--- src/rtl/seq_detect_prog.sv ---
// seq_detect_prog: programmable serial pattern detector.
// A pattern of 1..PAT_MAX_LEN bits (MSB received first) is loaded at run time.
// Overlapping and non-overlapping matching are both supported.
// Each match gives a one-cycle registered pulse and bumps a saturating counter.
module seq_detect_prog #(
   parameter int PAT_MAX_LEN = 8,
   parameter int CNT_WIDTH   = 8,
   localparam int LEN_W      = $clog2(PAT_MAX_LEN + 1)
) (
   input  logic                   clk,
   input  logic                   rst,
   input  logic                   cfg_load,
   input  logic [PAT_MAX_LEN-1:0] cfg_pattern,
   input  logic [LEN_W-1:0]       cfg_len,
   input  logic                   cfg_overlap,
   input  logic                   valid_in,
   input  logic                   data_in,
   input  logic                   clear_cnt,
   output logic                   sequence_detected,
   output logic [CNT_WIDTH-1:0]   match_count,
   output logic                   armed
);

   typedef enum logic [1:0] {
      ST_IDLE = 2'd0,
      ST_FILL = 2'd1,
      ST_HUNT = 2'd2
   } state_t;

   localparam logic [LEN_W:0]     MAX_LEN_C = (LEN_W + 1)'(PAT_MAX_LEN);
   localparam logic [CNT_WIDTH-1:0] CNT_MAX_C = {CNT_WIDTH{1'b1}};

   // Bit mask with the low 'len' bits set; bits above the active length never
   // take part in the comparison.
   function automatic logic [PAT_MAX_LEN-1:0] len_mask(input logic [LEN_W-1:0] len);
      logic [PAT_MAX_LEN-1:0] m;
      m = {PAT_MAX_LEN{1'b0}};
      for (int i = 0; i < PAT_MAX_LEN; i++) begin
         if (i < int'(len)) begin
            m[i] = 1'b1;
         end else begin
            m[i] = 1'b0;
         end
      end
      return m;
   endfunction

   state_t                 state_q, state_d;
   logic [PAT_MAX_LEN-1:0] hist_q, hist_d;
   logic [LEN_W-1:0]       fill_cnt_q, fill_cnt_d;
   logic [PAT_MAX_LEN-1:0] pat_q, pat_d;
   logic [LEN_W-1:0]       len_q, len_d;
   logic                   ovl_q, ovl_d;
   logic                   det_q, det_d;
   logic                   armed_q, armed_d;
   logic [CNT_WIDTH-1:0]   cnt_q, cnt_d;

   logic [PAT_MAX_LEN-1:0] win_s;
   logic [PAT_MAX_LEN-1:0] mask_s;
   logic [LEN_W:0]         fill_inc_s;
   logic                   accept_s;
   logic                   window_full_s;
   logic                   match_s;
   logic                   cfg_legal_s;

   // Datapath decode: accepted bit, candidate window and match condition.
   always_comb begin
      win_s         = {hist_q[PAT_MAX_LEN-2:0], data_in};
      mask_s        = len_mask(len_q);
      accept_s      = valid_in && !cfg_load && (state_q != ST_IDLE);
      // One extra bit so fill_cnt+1 cannot wrap when fill_cnt equals the length.
      fill_inc_s    = {1'b0, fill_cnt_q} + (LEN_W + 1)'(1'b1);
      window_full_s = (fill_inc_s >= {1'b0, len_q});
      match_s       = accept_s && window_full_s && ((win_s & mask_s) == (pat_q & mask_s));
      cfg_legal_s   = (cfg_len != {LEN_W{1'b0}}) && ({1'b0, cfg_len} <= MAX_LEN_C);
   end

   // FSM next-state, history/fill update, configuration capture and pulse.
   always_comb begin
      state_d    = state_q;
      hist_d     = hist_q;
      fill_cnt_d = fill_cnt_q;
      pat_d      = pat_q;
      len_d      = len_q;
      ovl_d      = ovl_q;
      det_d      = 1'b0;

      if (cfg_load) begin
         pat_d      = cfg_pattern;
         len_d      = cfg_len;
         ovl_d      = cfg_overlap;
         hist_d     = {PAT_MAX_LEN{1'b0}};
         fill_cnt_d = {LEN_W{1'b0}};
         if (cfg_legal_s) begin
            state_d = ST_FILL;
         end else begin
            state_d = ST_IDLE;
         end
      end else if (accept_s) begin
         hist_d = win_s;
         // fill_cnt saturates at the active length once the window is full.
         if (window_full_s) begin
            fill_cnt_d = len_q;
         end else begin
            fill_cnt_d = fill_inc_s[LEN_W-1:0];
         end
         if (match_s) begin
            det_d = 1'b1;
            if (ovl_q) begin
               state_d = ST_HUNT;
            end else begin
               // Restart collection so the matched bits cannot be reused.
               fill_cnt_d = {LEN_W{1'b0}};
               state_d    = ST_FILL;
            end
         end else begin
            case (state_q)
               ST_FILL: begin
                  if (window_full_s) begin
                     state_d = ST_HUNT;
                  end else begin
                     state_d = ST_FILL;
                  end
               end
               ST_HUNT: state_d = ST_HUNT;
               default: state_d = ST_IDLE;
            endcase
         end
      end else begin
         // No accepted bit: everything holds and no pulse is produced.
         state_d = state_q;
      end

      armed_d = (state_d != ST_IDLE);
   end

   // Saturating match counter; a clear coinciding with a match leaves one count.
   always_comb begin
      cnt_d = cnt_q;
      if (clear_cnt) begin
         if (match_s) begin
            cnt_d = CNT_WIDTH'(1'b1);
         end else begin
            cnt_d = {CNT_WIDTH{1'b0}};
         end
      end else if (match_s) begin
         if (cnt_q != CNT_MAX_C) begin
            cnt_d = cnt_q + CNT_WIDTH'(1'b1);
         end else begin
            cnt_d = cnt_q;
         end
      end else begin
         cnt_d = cnt_q;
      end
   end

   // State and output registers with synchronous reset taking priority.
   always_ff @(posedge clk) begin
      if (rst) begin
         state_q    <= ST_IDLE;
         hist_q     <= {PAT_MAX_LEN{1'b0}};
         fill_cnt_q <= {LEN_W{1'b0}};
         pat_q      <= {PAT_MAX_LEN{1'b0}};
         len_q      <= {LEN_W{1'b0}};
         ovl_q      <= 1'b0;
         det_q      <= 1'b0;
         armed_q    <= 1'b0;
         cnt_q      <= {CNT_WIDTH{1'b0}};
      end else begin
         state_q    <= state_d;
         hist_q     <= hist_d;
         fill_cnt_q <= fill_cnt_d;
         pat_q      <= pat_d;
         len_q      <= len_d;
         ovl_q      <= ovl_d;
         det_q      <= det_d;
         armed_q    <= armed_d;
         cnt_q      <= cnt_d;
      end
   end

   assign sequence_detected = det_q;
   assign match_count       = cnt_q;
   assign armed             = armed_q;

endmodule
--- config.mk ---
export PLATFORM = asap7
export DESIGN_NAME = seq_detect_prog
export DESIGN_NICKNAME = d
export VERILOG_FILES = /design/src/rtl/seq_detect_prog.sv
export SDC_FILE = /design/constraint.sdc
export NUM_CORES = 1
export LEC_CHECK = 0
export BUFFER_PORTS_ARGS = -buffer_cell BUFx2_ASAP7_75t_R
export CORE_MARGIN = 1
export CORE_UTILIZATION = 52
export CORNER = TC
export DETAILED_ROUTE_END_ITERATION = 10
export GPL_ROUTABILITY_DRIVEN = 0
export PLACE_DENSITY_LB_ADDON = 0.25
export SETUP_SLACK_MARGIN = 30.0
export SLEW_MARGIN = 20
export SYNTH_ARGS = -nofsm -noshare
export SYNTH_HDL_FRONTEND = slang
export SYNTH_SLANG_ARGS = --single-unit
--- constraint.sdc ---
# times in ps, capacitances in fF
create_clock -name clk -period 335 [get_ports clk]
set_clock_uncertainty 20 [all_clocks]
set_input_delay 33.5 -clock clk [delete_from_list [all_inputs] [get_ports clk]]
set_output_delay 33.5 -clock clk [all_outputs]
set_load 2 [all_outputs]
==> run_results.csv <==
group,metric,value,unit
critical_path,path_delay_family,"compound AO/OA/AOI/OAI gates",
critical_path,reg2reg_slack,7,ps
drt,via_per_inst,6.34,
placed_design,dpl.hpwl,390,um
critical_path,crit_path_end,"armed",
grt,grt_pass1_wl,858,um
sta,grt_setup_unrepaired,"yes",
critical_path,critical_path_class,"flop to flop",
floorplan,pin_count,29,
floorplan,die_area,89.9,um2
synth,synth_nets,240,
clock_network,insertion_delay,53,ps
synth,syn_avg_cell_area,0.132,um2
final_layout,post-route-util,0.664,
drt,route.detailed.drc,0,
floorplan,start_util,0.536,
placed_design,place_ws,-1.21,ps
sta,layout_min_cycle_time,328,ps
hold_path,hp-class,"input port to flop",
critical_path,critPathBufInv,0,
sta,tightestPinTransition,84.1,ps
drt,post_drt_wl_per_cell,1.60,um
final_layout,mostFrequentLayoutCells,"BUFx2, DFFHQNx1, NAND2x1, OA211x2, INVx1",
synth,netlist_instances,221,
sta,setup_ws,7.04,ps
final_layout,final_cell_count_no_fill,339,
drt,drt-m2-wl,231,um
final_layout,mostFrequentLayoutCell,"BUFx2",
placed_design,dpl.cell_count,299,
clock_network,cts.sinks,36,
critical_path,worstPathArrival,363,ps
sta,drv_slew,0,
clock_network,clock-root-buffer,"BUFx2",
sta,finalSetupViolations,0,
power,total_leakage_power,0.0329,uW
drt,drtAntennaViolNets,0,
critical_path,r2r_end,"armed",
placed_design,io_buffers,28,
drt,top_layer_used,"M5",
critical_path,path_depth,7,
critical_path,cp_max_fo,7,
critical_path,critPathRequiredTime,370,ps
clock_network,cts_buffers,5,
floorplan,rows,27,
drt,dr_total_vias,2149,
final_layout,antenna_cells,0,
critical_path,worstSetupStartpoint,"fill_cnt_q[1]",
critical_path,start_kind,"flop",
synth,ys_seq_elements,36,
synth,synth.distinct_cells,35,
drt,wl_m3,246,um
critical_path,reg2regPathDepth,7,
floorplan,die_w,9.48,um
sta,finalSetupTns,0,ps
grt,grt_overflow,0,
status,status,"finished clean",
synth,ys.flop_type,"DFFHQNx1",
clock_network,cts_buffer_depth,2,
final_layout,drive_above_1_share,0.537,
drt,routed_wl,541,um
synth,yosysWarnings,1,
synth,syn_area,29.1,um2
job,drv_cap,0,
drt,dr_wl_m4,43,um
sta,maxSlewHeadroom,0.737,
critical_path,worstReg2RegStart,"fill_cnt_q[1]",
synth,synth_top_cell_area_share,0.361,
synth,synthTopCellsByArea,"DFFHQNx1, OA211x2, NAND2x1",
floorplan,die_h,9.48,um
synth,yosys.area.top_type,"DFFHQNx1",
synth,synthArstFlopShare,0,
sta,fin_crit_sh,0.979,
critical_path,crit_chain,"XOR2x1 > AO221x1 > AO21x2 > AO21x2 > AND2x4 > AO221x1 > AO32x1",
power,powerDensity,7810,nW/um2
sta,clock.fmax,3050,MHz
final_layout,area_delta_synth_final,23.9,%
final_layout,fin_nets,303,
drt,initialDrtViolationCount,60,
clock_network,htree_levels,2,
synth,seq_area_frac_synth,0.361,
critical_path,crit_path_top_delay_cell,"DFFHQNx2",
grt,grt_usage,0.0762,
clock_network,cts_tree,"done",
sta,hold_viol_final,0,
critical_path,critPathMaxStageDelay,86,ps
grt,grt_pass1_vias,1916,
grt,grt_start_max_net_pins,29,
critical_path,cp-end-kind,"flop",
clock_network,clkTransAtPathRegs,35,ps
drt,first_pass_iters,4,
power,peakVddDrop,0.00150,V
floorplan,core-area,54.3,um2
[layout make-up]
cell class	count	area, um2
Fill cell	281	18.3
Multi-Input combinational cell	148	16.7
Sequential cell	36	10.5
Timing Repair Buffer	67	5.19
Tap cell	54	1.57
Inverter	26	1.20
Clock buffer	8	0.889
[worst min-delay path by stage]
stage                         from        endpoint  slack (ps)  depth (start not counted)
floorplan                clear_cnt  match_count[0]          22                          2
global placement               rst  match_count[0]          38                          2
detailed placement  match_count[7]  match_count[7]          38                          1
CTS                      clear_cnt  match_count[0]         0.1                          4
global route        cfg_pattern[2]        pat_q[2]        0.05                          3
finish              cfg_pattern[1]        pat_q[1]           3                          3
[flip-flops by register name, summed over array words and instances (netlist names)]
register / cells
match_count: 8
state_q: 2
sequence_detected: 1
hist_q: 7
fill_cnt_q: 4
pat_q: 8
armed: 1
ovl_q: 1
len_q: 4
[power breakdown]
group / switching, uW / total (uW) / internal, uW
clock: 43.5 / 89.0 / 45.5
combinational: 24.6 / 55.6 / 30.9
sequential: 5.27 / 137 / 132
[worst reg2reg max path, stage by stage (launching register included)]
cell and delay, ps:
DFFHQNx2 86, XOR2x1 33, AO221x1 30, AO21x2 30
AO21x2 37, AND2x4 30, AO221x1 34, AO32x1 31
[stage by stage]
step	hold WS [ps]	area [um2]	power, uW
floorplan	22.0	29.3	182
global placement	37.6	32.5	189
detailed placement	37.6	32.5	190
CTS	0.121	35.4	281
global route	0.0519	36.1	289
finish	3.23	36.1	282
[logic make-up (layout without fill, tap and decap cells)]
family	Yosys count	after routing	share of synthesized area
simple gates	70	70	0.226
compound gates	62	63	0.250
buf+inv	38	101	0.0802
flops	36	36	0.361
xor+xnor	14	14	0.0782
fa+ha+maj	1	1	0.00451
[per-layer routing]
metal,up-vias,GRT usage
M3,102,0.142
M4,22,0.0308
M6,0,0
M2,1146,0.174
M5,0,0.0278
M1,879,-
M7,-,0
[synth_stat cells, types with 2 or more instances]
library cell	count
OR4x1	2
OR3x1	3
OAI21x1	3
DFFHQNx1	36
NOR3x1	2
INVx1	25
AND2x4	3
XNOR2x2	9
AO32x1	2
AND2x2	13
OA21x2	8
AO21x1	10
XOR2x2	3
AOI211x1	2
AND3x1	4
BUFx6f	3
AOI21x1	5
NOR2x1	4
NAND2x1	27
AO221x1	4
OR2x2	6
BUFx4f	2
BUFx2	7
AND4x1	4
OA211x2	24
[what timing repair did]
action,CTS,global route
cloned,1,0
endpoints found under the hold margin,21,4
pin swaps,7,6
hold buffers,18,4
setup endpoints to repair,15,15
setup buffers,7,2
gates resized for setup,1,3
Power figures use the tool's default switching activity.
